### config.mk
export PLATFORM = ihp-sg13g2
export DESIGN_NAME = weight_fetch_ctrl
export DESIGN_NICKNAME = d
export VERILOG_FILES = /design/src/rtl/weight_fetch_ctrl.sv
export SDC_FILE = /design/constraint.sdc
export NUM_CORES = 1
export LEC_CHECK = 0
export ABC_AREA = 1
export BUFFER_PORTS_ARGS = -buffer_cell sg13g2_buf_2
export CAP_MARGIN = 20
export CORE_ASPECT_RATIO = 0.7
export CORE_MARGIN = 25
export CORE_UTILIZATION = 30
export DETAILED_ROUTE_END_ITERATION = 6
export PLACE_DENSITY_LB_ADDON = 0.3
export SLEW_MARGIN = 0
export SYNTH_ARGS = -nofsm -noshare
export SYNTH_HDL_FRONTEND = slang
export SYNTH_SLANG_ARGS = --single-unit
### constraint.sdc
create_clock -name i_clk -period 4.06 [get_ports i_clk]
set_input_delay 1.218 -clock i_clk [delete_from_list [all_inputs] [get_ports i_clk]]
set_output_delay 1.218 -clock i_clk [all_outputs]
set_load 0.03 [all_outputs]
### src/rtl/weight_fetch_ctrl.sv
// Initiator-side controller for a single-port weight BRAM: loads DEPTH words from a host
// stream, or streams all DEPTH words to the MAC over valid/ready with a 2-entry skid FIFO.
module weight_fetch_ctrl #(
    parameter int DEPTH  = 28,
    parameter int ADDR_W = 5,
    parameter int DATA_W = 16
) (
    input  logic              i_clk,
    input  logic              i_rst,
    input  logic              i_start,
    input  logic              i_mode,
    input  logic [DATA_W-1:0] i_ld_data,
    input  logic              i_ld_valid,
    output logic              o_ld_ready,
    output logic [DATA_W-1:0] o_w_data,
    output logic              o_w_valid,
    input  logic              i_w_ready,
    output logic [ADDR_W-1:0] o_w_index,
    output logic              o_w_last,
    output logic              o_busy,
    output logic              o_done,
    output logic [ADDR_W-1:0] o_bram_addr,
    output logic [DATA_W-1:0] o_bram_di,
    output logic              o_bram_en,
    output logic              o_bram_we,
    input  logic [DATA_W-1:0] i_bram_do
);

    typedef enum logic [1:0] {
        S_IDLE,
        S_LOAD,
        S_FETCH,
        S_DRAIN
    } state_t;

    localparam logic [ADDR_W:0]   LP_DEPTH = (ADDR_W + 1)'(DEPTH);
    localparam logic [ADDR_W:0]   LP_WLAST = (ADDR_W + 1)'(DEPTH - 1);
    localparam logic [ADDR_W-1:0] LP_ILAST = ADDR_W'(DEPTH - 1);

    state_t r_state;
    state_t w_state_nxt;

    // Pointers carry one extra bit so reaching DEPTH never aliases address 0.
    logic [ADDR_W:0]   r_wptr;
    logic [ADDR_W:0]   r_rptr;
    logic              r_inflight;

    logic [DATA_W-1:0] r_fifo_data [2];
    logic [ADDR_W-1:0] r_fifo_idx  [2];
    logic              r_head;
    logic [1:0]        r_count;

    logic              r_done;
    logic [ADDR_W-1:0] r_bram_addr;
    logic [DATA_W-1:0] r_bram_di;
    logic              r_bram_en;
    logic              r_bram_we;

    logic              w_pop;
    logic              w_push;
    logic [2:0]        w_occ;
    logic              w_issue;
    logic              w_beat;
    logic              w_last_beat;
    logic              w_last_pop;
    logic              w_wr_sel;

    logic              w_done_nxt;
    logic              w_en_nxt;
    logic              w_we_nxt;
    logic [ADDR_W-1:0] w_addr_nxt;
    logic [DATA_W-1:0] w_di_nxt;

    assign o_w_valid  = (r_count != 2'd0);
    assign o_w_data   = r_fifo_data[r_head];
    assign o_w_index  = r_fifo_idx[r_head];
    assign o_w_last   = o_w_valid && (o_w_index == LP_ILAST);
    assign o_ld_ready = (r_state == S_LOAD);
    assign o_busy     = (r_state != S_IDLE);
    assign o_done     = r_done;
    assign o_bram_addr = r_bram_addr;
    assign o_bram_di   = r_bram_di;
    assign o_bram_en   = r_bram_en;
    assign o_bram_we   = r_bram_we;

    assign w_pop  = o_w_valid && i_w_ready;
    assign w_push = r_inflight;

    // Occupancy after this cycle's pop, counting the read whose data lands at the next edge.
    assign w_occ   = {1'b0, r_count} + {2'b00, r_inflight} - {2'b00, w_pop};
    assign w_issue = (r_state == S_FETCH) && (w_occ < 3'd2) && (r_rptr < LP_DEPTH);

    assign w_beat      = (r_state == S_LOAD) && i_ld_valid;
    assign w_last_beat = w_beat && (r_wptr == LP_WLAST);
    assign w_last_pop  = (r_state == S_DRAIN) && w_pop && (o_w_index == LP_ILAST);

    assign w_wr_sel = r_head ^ r_count[0];

    always_ff @(posedge i_clk or posedge i_rst) begin
        if (i_rst) begin
            r_state <= S_IDLE;
        end else begin
            r_state <= w_state_nxt;
        end
    end

    always_comb begin
        w_state_nxt = r_state;
        w_done_nxt  = w_last_beat || w_last_pop;
        w_en_nxt    = w_beat || w_issue;
        w_we_nxt    = w_beat;
        w_addr_nxt  = r_bram_addr;
        w_di_nxt    = r_bram_di;
        if (w_beat) begin
            w_addr_nxt = r_wptr[ADDR_W-1:0];
            w_di_nxt   = i_ld_data;
        end else if (w_issue) begin
            w_addr_nxt = r_rptr[ADDR_W-1:0];
        end
        case (r_state)
            S_IDLE:  if (i_start) w_state_nxt = i_mode ? S_LOAD : S_FETCH;
            S_LOAD:  if (w_last_beat) w_state_nxt = S_IDLE;
            S_FETCH: if (r_rptr == LP_DEPTH) w_state_nxt = S_DRAIN;
            S_DRAIN: if (w_last_pop) w_state_nxt = S_IDLE;
            default: w_state_nxt = S_IDLE;
        endcase
    end

    always_ff @(posedge i_clk or posedge i_rst) begin
        if (i_rst) begin
            r_wptr     <= '0;
            r_rptr     <= '0;
            r_inflight <= 1'b0;
        end else begin
            r_inflight <= w_issue;
            if (r_state == S_IDLE) begin
                r_wptr <= '0;
                r_rptr <= '0;
            end else begin
                if (w_beat) r_wptr <= r_wptr + 1'b1;
                if (w_issue) r_rptr <= r_rptr + 1'b1;
            end
        end
    end

    always_ff @(posedge i_clk or posedge i_rst) begin
        if (i_rst) begin
            r_done      <= 1'b0;
            r_bram_en   <= 1'b0;
            r_bram_we   <= 1'b0;
            r_bram_addr <= '0;
            r_bram_di   <= '0;
        end else begin
            r_done      <= w_done_nxt;
            r_bram_en   <= w_en_nxt;
            r_bram_we   <= w_we_nxt;
            r_bram_addr <= w_addr_nxt;
            r_bram_di   <= w_di_nxt;
        end
    end

    // The outstanding read address is still on r_bram_addr when its data is captured.
    always_ff @(posedge i_clk or posedge i_rst) begin
        if (i_rst) begin
            r_fifo_data[0] <= '0;
            r_fifo_data[1] <= '0;
            r_fifo_idx[0]  <= '0;
            r_fifo_idx[1]  <= '0;
            r_head         <= 1'b0;
            r_count        <= 2'd0;
        end else begin
            if (w_push) begin
                r_fifo_data[w_wr_sel] <= i_bram_do;
                r_fifo_idx[w_wr_sel]  <= r_bram_addr;
            end
            if (w_pop) r_head <= ~r_head;
            r_count <= r_count + {1'b0, w_push} - {1'b0, w_pop};
        end
    end

endmodule

# Word level (Yosys, flattened, before mapping)
# Index checks and enable logic that the tools add are counted.
# Widths: inputs -> output; s select.
dict set report word_totals {
  in_bits 38
  word_cells 82
  output_inout_bits 49
  reg_bits 84
}
dict set report op_classes {
  magnitude_cmp 5
  reduce_logical 18
  n_bitwise 4
  mux 24
  eq_ne 10
  add_sub_neg 6
}
# operator n
set ops {}
lappend ops {{$mux 16} 4}
lappend ops {{$bwmux 32} 1}
lappend ops {{$mux 5} 6}
lappend ops {{$mux 6} 4}
lappend ops {{$demux 16 s1} 1}
lappend ops {{$add 6x1->6 const B} 2}
lappend ops {{$eq 6x5->1 const B} 2}
lappend ops {{$bwmux 10} 1}
lappend ops {{$mux 2} 5}
lappend ops {{$reduce_bool 2->1} 5}
lappend ops {{$logic_and 1x1->1} 9}
lappend ops {{$pmux 2 s4} 1}
lappend ops {{$lt 6x5->1 const B} 1}
lappend ops {{$demux 5 s1} 1}
lappend ops {{$eq 5x5->1 const B} 1}
lappend ops {{$eq 2x2->1 const B} 2}
lappend ops {{$ge 2x2->1 const B} 2}
lappend ops {{$ne 2x1->1 const B} 2}
lappend ops {{$ne 2x2->1 const B} 2}
lappend ops {{$not 1->2} 2}
lappend ops {{$reduce_and 4->1} 1}
lappend ops {{$add 2x1->3} 1}
lappend ops {{$lt 3x2->1 const B} 1}
lappend ops {{$sub 3x1->3} 1}
lappend ops {{8 further kinds} 9}

# Longest topological paths before layout
# Gate-level depths: netlist of run 1.
dict set report depth {
  ltp_word 8
  ltp_mapped 11
  mapped_depth_nobuf 10
}

# Worst setup path after synthesis of run 1
# OpenSTA, ideal clock, no wires.
dict set report synth_path {
  path_type {register to output}
  from {register r_head}
  to {output o_w_last}
  setup_slack_ps 2048
  n_path_buf 1
  required_time_ps 2842
  path_stages_with_launch 8
  arrival_time_ps 794
  path_cell_list {dfrbpq_1 -> buf_8 -> inv_1 -> nand2_1 -> nand2_1 -> nand2_1 -> nor2_1 -> and2_1}
}
dict set report synth_between {
  elab_chain_cells 6
}
# element line_no
set synth_lines {}
lappend synth_lines {{start, declared} 50} ;# logic r_head;
lappend synth_lines {{start signal, assigned} 176} ;# if (w_pop) r_head <= ~r_head;
lappend synth_lines {{$not 1->2 (implied by the code)} 76} ;# assign o_w_index = r_fifo_idx[r_head];
lappend synth_lines {{$mux 5 (implied by the code) (3 in series)} 76}
lappend synth_lines {{via o_w_index[3]} 18} ;# output logic [ADDR_W-1:0] o_w_index,
lappend synth_lines {{$eq 5x5->1} 77} ;# assign o_w_last = o_w_valid && (o_w_index == LP_ILAST);
lappend synth_lines {{$logic_and 1x1->1} 77}
lappend synth_lines {{end, declared} 19} ;# output logic o_w_last,
# The timed path passes the listed nets, and every way through them passes these cells. The select of a mux whose other input is x is not followed.

# Worst setup path after layout of run 1
dict set report layout_path {
  from {register r_head}
  to {output o_w_data[14]}
}
dict set report layout_between {
  elab_chain_cells 4
}
# element line_no
set layout_lines {}
lappend layout_lines {{$not 1->2 (implied by the code)} 75} ;# assign o_w_data = r_fifo_data[r_head];
lappend layout_lines {{$mux 16 (implied by the code) (3 in series)} 75}
lappend layout_lines {{end, declared} 15} ;# output logic [DATA_W-1:0] o_w_data,
# No other way between the ends. The select of a mux whose other input is x is not followed.

==> results by group, run 1 <==
Die
  – Initial Util: 30.74%
  – Die Y: 177.4 um
  – I/O pins: 87
  – Die Footprint: 41160 sq um
  – Num rows: 33
  – Die W: 232.0 um
  – Well tap count: 0
  – Core box area: 22630 sq um

Clock network
  – Clk slew on worst S/H paths: 0.03 ns
  – Cts hold-fix bufs: 0
  – Total CTS buffers: 17
  – Clock Path Buffers: 2
  – Clock sinks: 84
  – Worst-skew pair later-pin latency: 0.29 ns
  – CTS tree: built
  – Post-CTS Setup Bufs: 0
  – H-tree depth: 4
  – Gates resized, CTS repair: 0
  – CTS root buf: buf_8

Global route
  – First-pass GRT wire length: 21.10 mm
  – Vias in the first global route: 3113
  – Largest net degree at the start of global routing: 17
  – GRT overflow: 0
  – Initial antenna violation count: 0
  – Total Routing Usage GR: 4.573%

Logic synthesis
  – Net Count, Synth: 428
  – Simple-Gate Fraction of Synth Area: 17.58%
  – Netlist cell types: 23
  – Number of synthesized register bits: 84
  – Synth area leader: dfrbpq_1
  – Post-synth top area share: 59.15%
  – Combinational family with the most area after synthesis: simple AND/OR/NAND/NOR gates
  – Mapped cell area: 6956 sq um
  – Post-synthesis instance total: 390
  – XOR/XNOR share of the synthesized area: 1.043%
  – Compound-Gate Fraction of Synth Area: 7.042%
  – Top-count cell post-synth: dfrbpq_1
  – Sequential-to-total area share from yosys stat: 59.15%
  – Synth Flop Type: dfrbpq_1
  – Top cells by area, synth: dfrbpq_1 59%, mux2_1 8.9%, nand2_1 7.7%
  – Post-synthesis area per instance: 17.84 sq um
  – Mux cell area share after synthesis: 8.868%
  – Yosys warnings: 1
  – Top cells by count, synth: 84 x dfrbpq_1, 74 x nand2_1, 43 x inv_1

Worst setup path
  – Crit end category: output pin
  – Kind of critical path: flip-flop to output pin
  – Cell mode on critical path: buf_1
  – Worst Path Arrival: 1.41 ns
  – R2R Setup Slk: 2.42 ns
  – Cell Chain, Critical Path: buf_1 -> buf_1 -> buf_1 -> nand2_1 -> o21ai_1 -> buf_2
  – Slowest cell on crit path: dfrbpq_1
  – Req. time, crit path: 2.84 ns
  – Critical Path Source Type: flip-flop
  – Max Fanout on Critical Path: 8
  – Critical path's largest stage delay: 0.23 ns

Layout
  – Antenna Cells: 0
  – Layout area overhead: 23.53%
  – Post-route cell area: 8593 sq um
  – Layout cell share with drive strength beyond 1: 20.65%
  – FILL cells: 1450
  – Fin nets: 551

STA
  – Setup TNS: 0 ns
  – Fin. Hold Viols: 0
  – Pins over their fanout limit: 1
  – Slew HR: 89.21%
  – Max-slew violations: 0
  – Clk_skew: 0.005303 ns
  – RSZ-0062 raised after global routing: false
  – Worst Slack Setup Final: 1.434 ns
  – Setup violators final: 0
  – Crit path time final: 2.626 ns
  – Final Cycle Share: 64.69%
  – Max Clock Freq: 380.8 MHz
  – Slew of the pin with the lowest slew margin: 0.2706 ns

Placed design
  – DP HPWL: 10.95 mm
  – Place WS: 1.431 ns
  – Gpl congestion: 0.5140
  – Number of port buffers: 86
  – Placed Area: 7778 sq um

Route
  – Routed Antenna Nets: 0
  – Total number of vias: 2844
  – Pre-antenna DRT Iters: 4
  – DR iter-0 viols: 104
  – Routed len/inst: 26.22 um
  – DRC Markers: 0
  – Drt via density: 5.438
  – Total wire length: 13.71 mm

Outcome
  – Outcome: finished with violations
  – Failing checks: max-fanout violations

Power
  – Int Pwr: 2.579 mW
  – Power Density: 418.9 nW/um^2
  – Logic pwr share: 29.5%
  – Clock power frac: 24.1%
  – Reg power frac: 46.4%
  – Sw Pwr: 1.019 mW
  – VDD IR max: 0.006797 V
  – Sw frac: 28.32%
  – Leakage power: 923.7 nW

Run
  – Max-Cap Viols: 0

Worst hold path
  – Worst hold path type: flip-flop to flip-flop
## placed cells by master, fill, tap and decap left out, drive strengths merged
cell,count
o21ai,30
and2,1
nor2,35
nand2b,6
and3,1
nor2b,8
buf,136
nor3,5
a21oi,24
nand2,76
nand4,3
nand3,19
inv,56
xnor2,5
dfrbpq,84
mux2,34
## logic make-up after synthesis
family | Yosys count
and+or+nand+nor | 154
AOI/OAI and AO/OA | 54
muxes | 34
xor gates and xnor gates | 5
DFF | 84
buffers and inverters | 59
## layer usage
metal	vias to the layer above	share of wire [%]	global-route usage (%)	wire length, um
Metal1	1582	-	-	-
Metal2	1248	51	10.48	7033
Metal3	14	48	8.066	6636
Metal4	0	0.31	0	42
Metal5	-	0	0	0
## area by class of cell
type                            instances  area (sq um)  area share, %
Clock buffer                           17         749.3          8.720
Clock inverter                         12         65.32         0.7601
Inverter                               44         241.3          2.808
Multi-Input combinational cell        247          2402          27.96
Sequential cell                        84          4115          47.89
Timing Repair Buffer                  119          1020          11.87
## sequential cells by signal, indices dropped and copies added, names as in the netlist, 2 cells and up
name / flops
r_rptr: 6
r_fifo_data: 32
o_bram_di: 16
r_state: 2
r_count: 2
r_wptr: 6
o_bram_addr: 5
r_fifo_idx: 10
## final timing paths
kind	from	endpoint	cells past startpoint
min reg2reg	r_fifo_data[20]	r_fifo_data[20]	2
min	r_fifo_data[20]	r_fifo_data[20]	2
max	r_head	o_w_data[14]	6
max in group asynchronous	i_rst	r_fifo_data[5]	5
min in group asynchronous	i_rst	o_bram_di[2]	2
max reg2reg	r_state[0]	o_bram_di[1]	7
## critical path: cells and delay by family, from the launching register on
family	cells	cell delay (ns)
simple gates	1	0.08
flops	1	0.23
buf+inv	4	0.75
compound gates	1	0.06
## stage by stage
step,power [mW],instances,hold slack (ns),utilization [%]
2_1_floorplan,2.434,390,0.2676,-
3_3_place_gp,2.749,494,0.2773,34.37
3_5_place_dp,2.770,494,0.2808,34.37
4_1_cts,3.652,523,0.2899,37.97
5_1_grt,3.798,523,0.3030,37.97
6_report,3.599,523,0.2848,37.97
## power groups by stage
stage	Sequential, mW	Combinational, mW	Clock (mW)
finish	1.67	1.06	0.867
global route	1.70	1.18	0.922
CTS	1.67	1.09	0.887
detailed placement	1.68	1.09	0
global placement	1.68	1.07	0
floorplan	1.74	0.696	0
(Power assumes the default switching activity.)
==> run 2: changes to the inputs <==
Clock period 4.06 ns to 2.5 ns, I/O delays scaled along.
==> results by group, run 2 (synthesis gave the netlist of run 1 again) <==
Power
  – Power Density: 680.0 nW/um^2 (+62%)
  – Leakage power: 926.9 nW (+0.34%)
  – Int Pwr: 4.191 mW (+62%)
  – VDD IR max: 0.004385 V (-35%)
  – Total power: 5.859 mW (+63%)
  – Logic pwr share: 29.6% (about the same)
  – Reg power frac: 46.3% (about the same)
  – Sw Pwr: 1.667 mW (+64%)
  – Sw frac: 28.46% (+0.14 points)
  – Clock power frac: 24.0% (about the same)

Global route
  – Total Routing Usage GR: 4.608% (+0.035 points)
  – First-pass GRT wire length: 21.43 mm (+1.5%)
  – GRT overflow: 0 (unchanged)
  – Initial antenna violation count: 0 (unchanged)
  – Vias in the first global route: 3187 (+2.4%)
  – Largest net degree at the start of global routing: 17 (unchanged)

Route
  – Routed Antenna Nets: 0 (unchanged)
  – Drt via density: 5.489 (+0.93%)
  – DRC Markers: 0 (unchanged)
  – DR iter-0 viols: 89 (-14%)
  – Total number of vias: 2887 (+1.5%)
  – Routed len/inst: 26.29 um (+0.26%)
  – Pre-antenna DRT Iters: 4 (unchanged)
  – Total wire length: 13.83 mm (+0.84%)

STA
  – Max Clock Freq: 460.2 MHz
  – Max-slew violations: 0 (unchanged)
  – Fin. Hold Viols: 0 (unchanged)
  – Pins over their fanout limit: 1 (unchanged)
  – Hold slack: 0.2889 ns (+0.004125 ns)
  – Crit path time final: 2.173 ns
  – Setup violators final: 0 (unchanged)
  – Slew of the pin with the lowest slew margin: 0.2789 ns (+0.008245 ns)
  – Final Cycle Share: 86.92%
  – Clk_skew: 0.01042 ns (+0.005112 ns)
  – Slew HR: 88.88% (-0.33 points)
  – RSZ-0062 raised after global routing: false
  – Setup TNS: 0 ns (unchanged)

Layout
  – Max reg flops: 32 (unchanged)
  – Most common cell after layout, fill and taps aside: buf_2
  – Commonest non-fill, non-tap cells in the layout: 87 x buf_2, 84 x dfrbpq_1, 74 x nand2_1
  – Layout cell share with drive strength beyond 1: 20.72% (+0.072 points)
  – Layout Utilization: 38.07% (+0.10 points)
  – FF+latch area: 4115 sq um (unchanged)
  – Layout area overhead: 23.87%
  – Post-route cell area: 8617 sq um (+0.27%)
  – Largest register by flop count: r_fifo_data
  – FILL cells: 1435 (-1.0%)
  – Antenna Cells: 0 (unchanged)
  – Fin nets: 554 (+0.54%)
  – Multi-input logic area: 2402 sq um (unchanged)

Die
  – Die Y: 177.4 um (unchanged)
  – Core box area: 22630 sq um (unchanged)
  – Die Footprint: 41160 sq um (unchanged)
  – I/O pins: 87 (unchanged)
  – Num rows: 33 (unchanged)
  – Initial Util: 30.74% (unchanged)
  – Die W: 232.0 um (unchanged)
  – Well tap count: 0 (unchanged)

Worst setup path
  – Max Fanout on Critical Path: 8 (unchanged)
  – Kind of critical path: flip-flop to output pin
  – Crit end category: output pin
  – Req. time, crit path: 1.75 ns (-1.09 ns)
  – Critical Path Source Type: flip-flop
  – Worst Path Arrival: 1.42 ns (about the same)

Clock network
  – Clock sinks: 84 (unchanged)
  – Clock Path Buffers: 2 (unchanged)
  – CTS root buf: buf_8
  – Clk slew on worst S/H paths: 0.03 ns (about the same)
  – CTS tree: built
  – Total CTS buffers: 17 (unchanged)
  – H-tree depth: 4 (unchanged)
  – Cts hold-fix bufs: 0 (unchanged)
  – Gates resized, CTS repair: 0 (unchanged)
  – Post-CTS Setup Bufs: 0 (unchanged)
  – Worst-skew pair later-pin latency: 0.30 ns (about the same)

Placed design
  – Number of port buffers: 86 (unchanged)
  – DP HPWL: 11.11 mm (+1.4%)
  – Placed Area: 7802 sq um (+0.30%)
  – Gpl congestion: 0.5123 (-0.33%)

Outcome
  – Failing checks: max-fanout violations
  – Outcome: finished with violations

Worst hold path
  – Worst hold path type: flip-flop to flip-flop

Run
  – Max-Cap Viols: 0 (unchanged)
==> run 2: path summary, 6_finish.rpt <==
check,depth (start not counted),start,slack (ns),to
worst min-delay path,2,r_fifo_data[18],0.29,r_fifo_data[18]
worst max-delay path,6,r_head,0.33,o_w_data[13]
worst max register to register,6,r_head,1.02,r_fifo_data[31]
max in group asynchronous,4,i_rst,1.16,r_wptr[1]
worst min register to register,2,r_fifo_data[18],0.29,r_fifo_data[18]
min in group asynchronous,2,i_rst,0.79,o_bram_addr[1]
==> run 2: critical path, cell delays in order (launching register included) <==
cell and delay, ns:
dfrbpq_1 0.24, buf_1 0.20, buf_1 0.19, buf_1 0.20
nand2_1 0.08, o21ai_1 0.06, buf_2 0.15
==> run 2: power groups by stage <==
stage                     clock (mW)  sequential [mW]  combinational, mW
final                           1.41             2.71               1.74
after detailed placement           0             2.73               1.78
after global routing            1.50             2.76               1.93
after global placement             0             2.72               1.75
after CTS                       1.44             2.72               1.78
after floorplan                    0             2.82               1.13
==> run 2: layout make-up <==
class,instances,area share (%)
flip-flops and latches,84,47.76
clock inverters,12,0.7581
inverters,44,2.801
multi-input cells,247,27.88
clock buffers,17,8.697
repair buffers,122,12.11
==> run 2: per-stage QoR <==
| stage | std cells | worst slack [ns] |
|---|---|---|
| after floorplan | 390 | 0.08745 |
| after global placement | 497 | 0.6466 |
| after detailed placement | 497 | 0.6047 |
| after CTS | 526 | 0.2647 |
| after global routing | 526 | 0.1474 |
| final | 526 | 0.3270 |
==> run 2: routing by layer <==
metal / vias up / wire length (um) / track usage (%)
Metal1: 1591 / - / -
Metal2: 1283 / 7162 / 10.78
Metal3: 13 / 6638 / 7.959
Metal4: 0 / 26 / 0
Metal5: - / 0 / 0
==> run 3: changes to the inputs <==
Settings changed: CORE_UTILIZATION 30 to 40, CTS_CLUSTER_DIAMETER set to 30.
==> results by group, run 3 (synthesis gave the netlist of run 1 again) <==
Outcome
  – Outcome: finished with violations
  – Failing checks: max-fanout violations

Clock network
  – CTS root buf: buf_8
  – Post-CTS Setup Bufs: 0 (unchanged)
  – Cts hold-fix bufs: 0 (unchanged)
  – CTS tree: built
  – Clk slew on worst S/H paths: 0.03 ns (about the same)
  – Gates resized, CTS repair: 0 (unchanged)
  – Total CTS buffers: 17 (unchanged)
  – Clock Path Buffers: 2 (unchanged)
  – H-tree depth: 4 (unchanged)
  – Clock sinks: 84 (unchanged)
  – Worst-skew pair later-pin latency: 0.29 ns (about the same)

Worst hold path
  – Worst hold path type: flip-flop to flip-flop

Worst setup path
  – Critical Path Sink: o_w_last
  – Crit end category: output pin
  – Max Fanout on Critical Path: 8 (unchanged)
  – Kind of critical path: flip-flop to output pin
  – Critical path's largest stage delay: 0.25 ns (about the same)
  – Reg2reg path depth: 6 (unchanged)
  – Cell Chain, Critical Path: buf_1 -> nor2_1 -> nand2b_1 -> nor2_1 -> and2_1 -> buf_2
  – Critical Path Source Type: flip-flop
  – FF-to-FF End: r_fifo_data[18]
  – CP top delay family: simple AND/OR/NAND/NOR gates
  – Critical path depth: 6 (unchanged)
  – Worst setup path startpoint: r_head
  – Req. time, crit path: 1.75 ns (about the same)
  – WP buf/inv: 2 (-2)
  – Cell mode on critical path: nor2_1
  – Slowest cell on crit path: dfrbpq_1
  – R2R Setup Slk: 1.00 ns (-0.02 ns)
  – Reg2Reg Launch Point: r_head
  – Worst Path Arrival: 1.36 ns (-0.06 ns)

STA
  – Slew HR: 89.61% (+0.73 points)
  – Slew of the pin with the lowest slew margin: 0.2606 ns (-0.01825 ns)
  – Max-slew violations: 0 (unchanged)
  – Setup TNS: 0 ns (unchanged)
  – Pins over their fanout limit: 1 (unchanged)
  – Clk_skew: 0.008867 ns (-0.001549 ns)
  – Crit path time final: 2.114 ns (-0.05935 ns)
  – Worst Slack Setup Final: 0.3864 ns (+0.05935 ns)
  – RSZ-0062 raised after global routing: false
  – Fin. Hold Viols: 0 (unchanged)
  – Setup violators final: 0 (unchanged)
  – Hold slack: 0.2919 ns (+0.002954 ns)
  – Max Clock Freq: 473.1 MHz (+2.8%)
  – Final Cycle Share: 84.55% (-2.4 points)

Layout
  – Most common cell after layout, fill and taps aside: buf_2
  – Layout Utilization: 51.99% (+14 points)
  – Multi-input logic area: 2402 sq um (unchanged)
  – Commonest non-fill, non-tap cells in the layout: 86 x buf_2, 84 x dfrbpq_1, 74 x nand2_1
  – Layout cell share with drive strength beyond 1: 20.42% (-0.31 points)
  – FF+latch area: 4115 sq um (unchanged)
  – Antenna Cells: 0 (unchanged)
  – Layout area overhead: 24.15%
  – Fin nets: 557 (+0.54%)
  – Max reg flops: 32 (unchanged)
  – Post-route cell area: 8637 sq um (+0.23%)
  – FILL cells: 937 (-35%)
  – Largest register by flop count: r_fifo_data

Route
  – Total length of routed Metal3 wires: 6.430 mm (-3.1%)
  – Routed len/inst: 25.64 um (-2.5%)
  – Total number of vias: 2965 (+2.7%)
  – Metal4 Routed Length: 110 um (+320%)
  – Routed Antenna Nets: 0 (unchanged)
  – DR iter-0 viols: 139 (+56%)
  – Metal2 WL: 7.020 mm (-2.0%)
  – DRC Markers: 0 (unchanged)
  – Pre-antenna DRT Iters: 4 (unchanged)
  – Total wire length: 13.56 mm (-1.9%)
  – Drt via density: 5.605 (+2.1%)

Die
  – Die W: 207.6 um (-11%)
  – Die Footprint: 33290 sq um (-19%)
  – I/O pins: 87 (unchanged)
  – Die Y: 160.3 um (-9.6%)
  – Well tap count: 0 (unchanged)
  – Core box area: 16610 sq um (-27%)
  – Num rows: 28 (-15%)
  – Initial Util: 41.87% (+11 points)

Global route
  – Largest net degree at the start of global routing: 17 (unchanged)
  – Vias in the first global route: 3133 (-1.7%)
  – Total Routing Usage GR: 5.593% (+0.98 points)
  – GRT overflow: 0 (unchanged)
  – Initial antenna violation count: 0 (unchanged)
  – First-pass GRT wire length: 21.00 mm (-2.0%)

Power
  – Power Density: 678.7 nW/um^2 (-0.18%)
  – Leakage power: 554.9 nW (-40%)
  – VDD IR max: 0.01553 V (+250%)

Placed design
  – Number of port buffers: 86 (unchanged)
  – Place WS: 0.6479 ns (+0.04326 ns)
  – Placed Area: 7822 sq um (+0.26%)
  – DP HPWL: 10.75 mm (-3.3%)
  – Gpl congestion: 0.5334 (+4.1%)

Run
  – Max-Cap Viols: 0 (unchanged)
-- run 3: cell count changes in the layout (fill, tap and decap cells not counted), sizes merged --
cell	change
buf	+3
-- run 3: area by class of cell --
cell class	count	area share (%)
Sequential cell	84	47.65
Multi-Input combinational cell	247	27.82
Timing Repair Buffer	125	12.31
Clock buffer	17	8.676
Inverter	44	2.794
Clock inverter	12	0.7563
-- run 3: layer usage --
metal	up-vias	part of all wire (%)	global-route usage (%)
Metal1	1600	-	-
Metal2	1345	52	12.92
Metal3	18	47	9.717
Metal4	2	0.81	0
Metal5	-	0.015	0
-- run 3: through the flow --
| step | power [mW] | std cells |
|---|---|---|
| 2_1_floorplan | 3.953 | 390 |
| 3_3_place_gp | 4.460 | 500 |
| 3_5_place_dp | 4.504 | 500 |
| 4_1_cts | 5.921 | 529 |
| 5_1_grt | 6.158 | 529 |
| 6_report | 5.862 | 529 |
-- run 3: worst min-delay path by stage --
stage / start / end / slack, ns / depth (start not counted)
final: r_fifo_data[26] / r_fifo_data[26] / 0.29 / 2
after global routing: r_fifo_idx[9] / r_fifo_idx[9] / 0.30 / 2
after CTS: r_fifo_data[24] / r_fifo_data[24] / 0.29 / 2
after detailed placement: r_fifo_data[24] / r_fifo_data[24] / 0.28 / 2
after global placement: r_fifo_data[21] / r_fifo_data[21] / 0.28 / 2
after floorplan: r_fifo_data[16] / r_fifo_data[16] / 0.27 / 2
-- run 3: report_power, final --
group	internal [mW]	switching (mW)	total, mW
logic	0.673	1.07	1.75
clock network	0.970	0.430	1.40
registers	2.55	0.169	2.72
-- run 3: worst min-delay path: cells and delay by family (launching register included) --
| family | cells | cell delay (ns) |
|---|---|---|
| flip-flops | 1 | 0.17 |
| AO/OA/AOI/OAI | 1 | 0.05 |
| buffers and inverters | 1 | 0.04 |
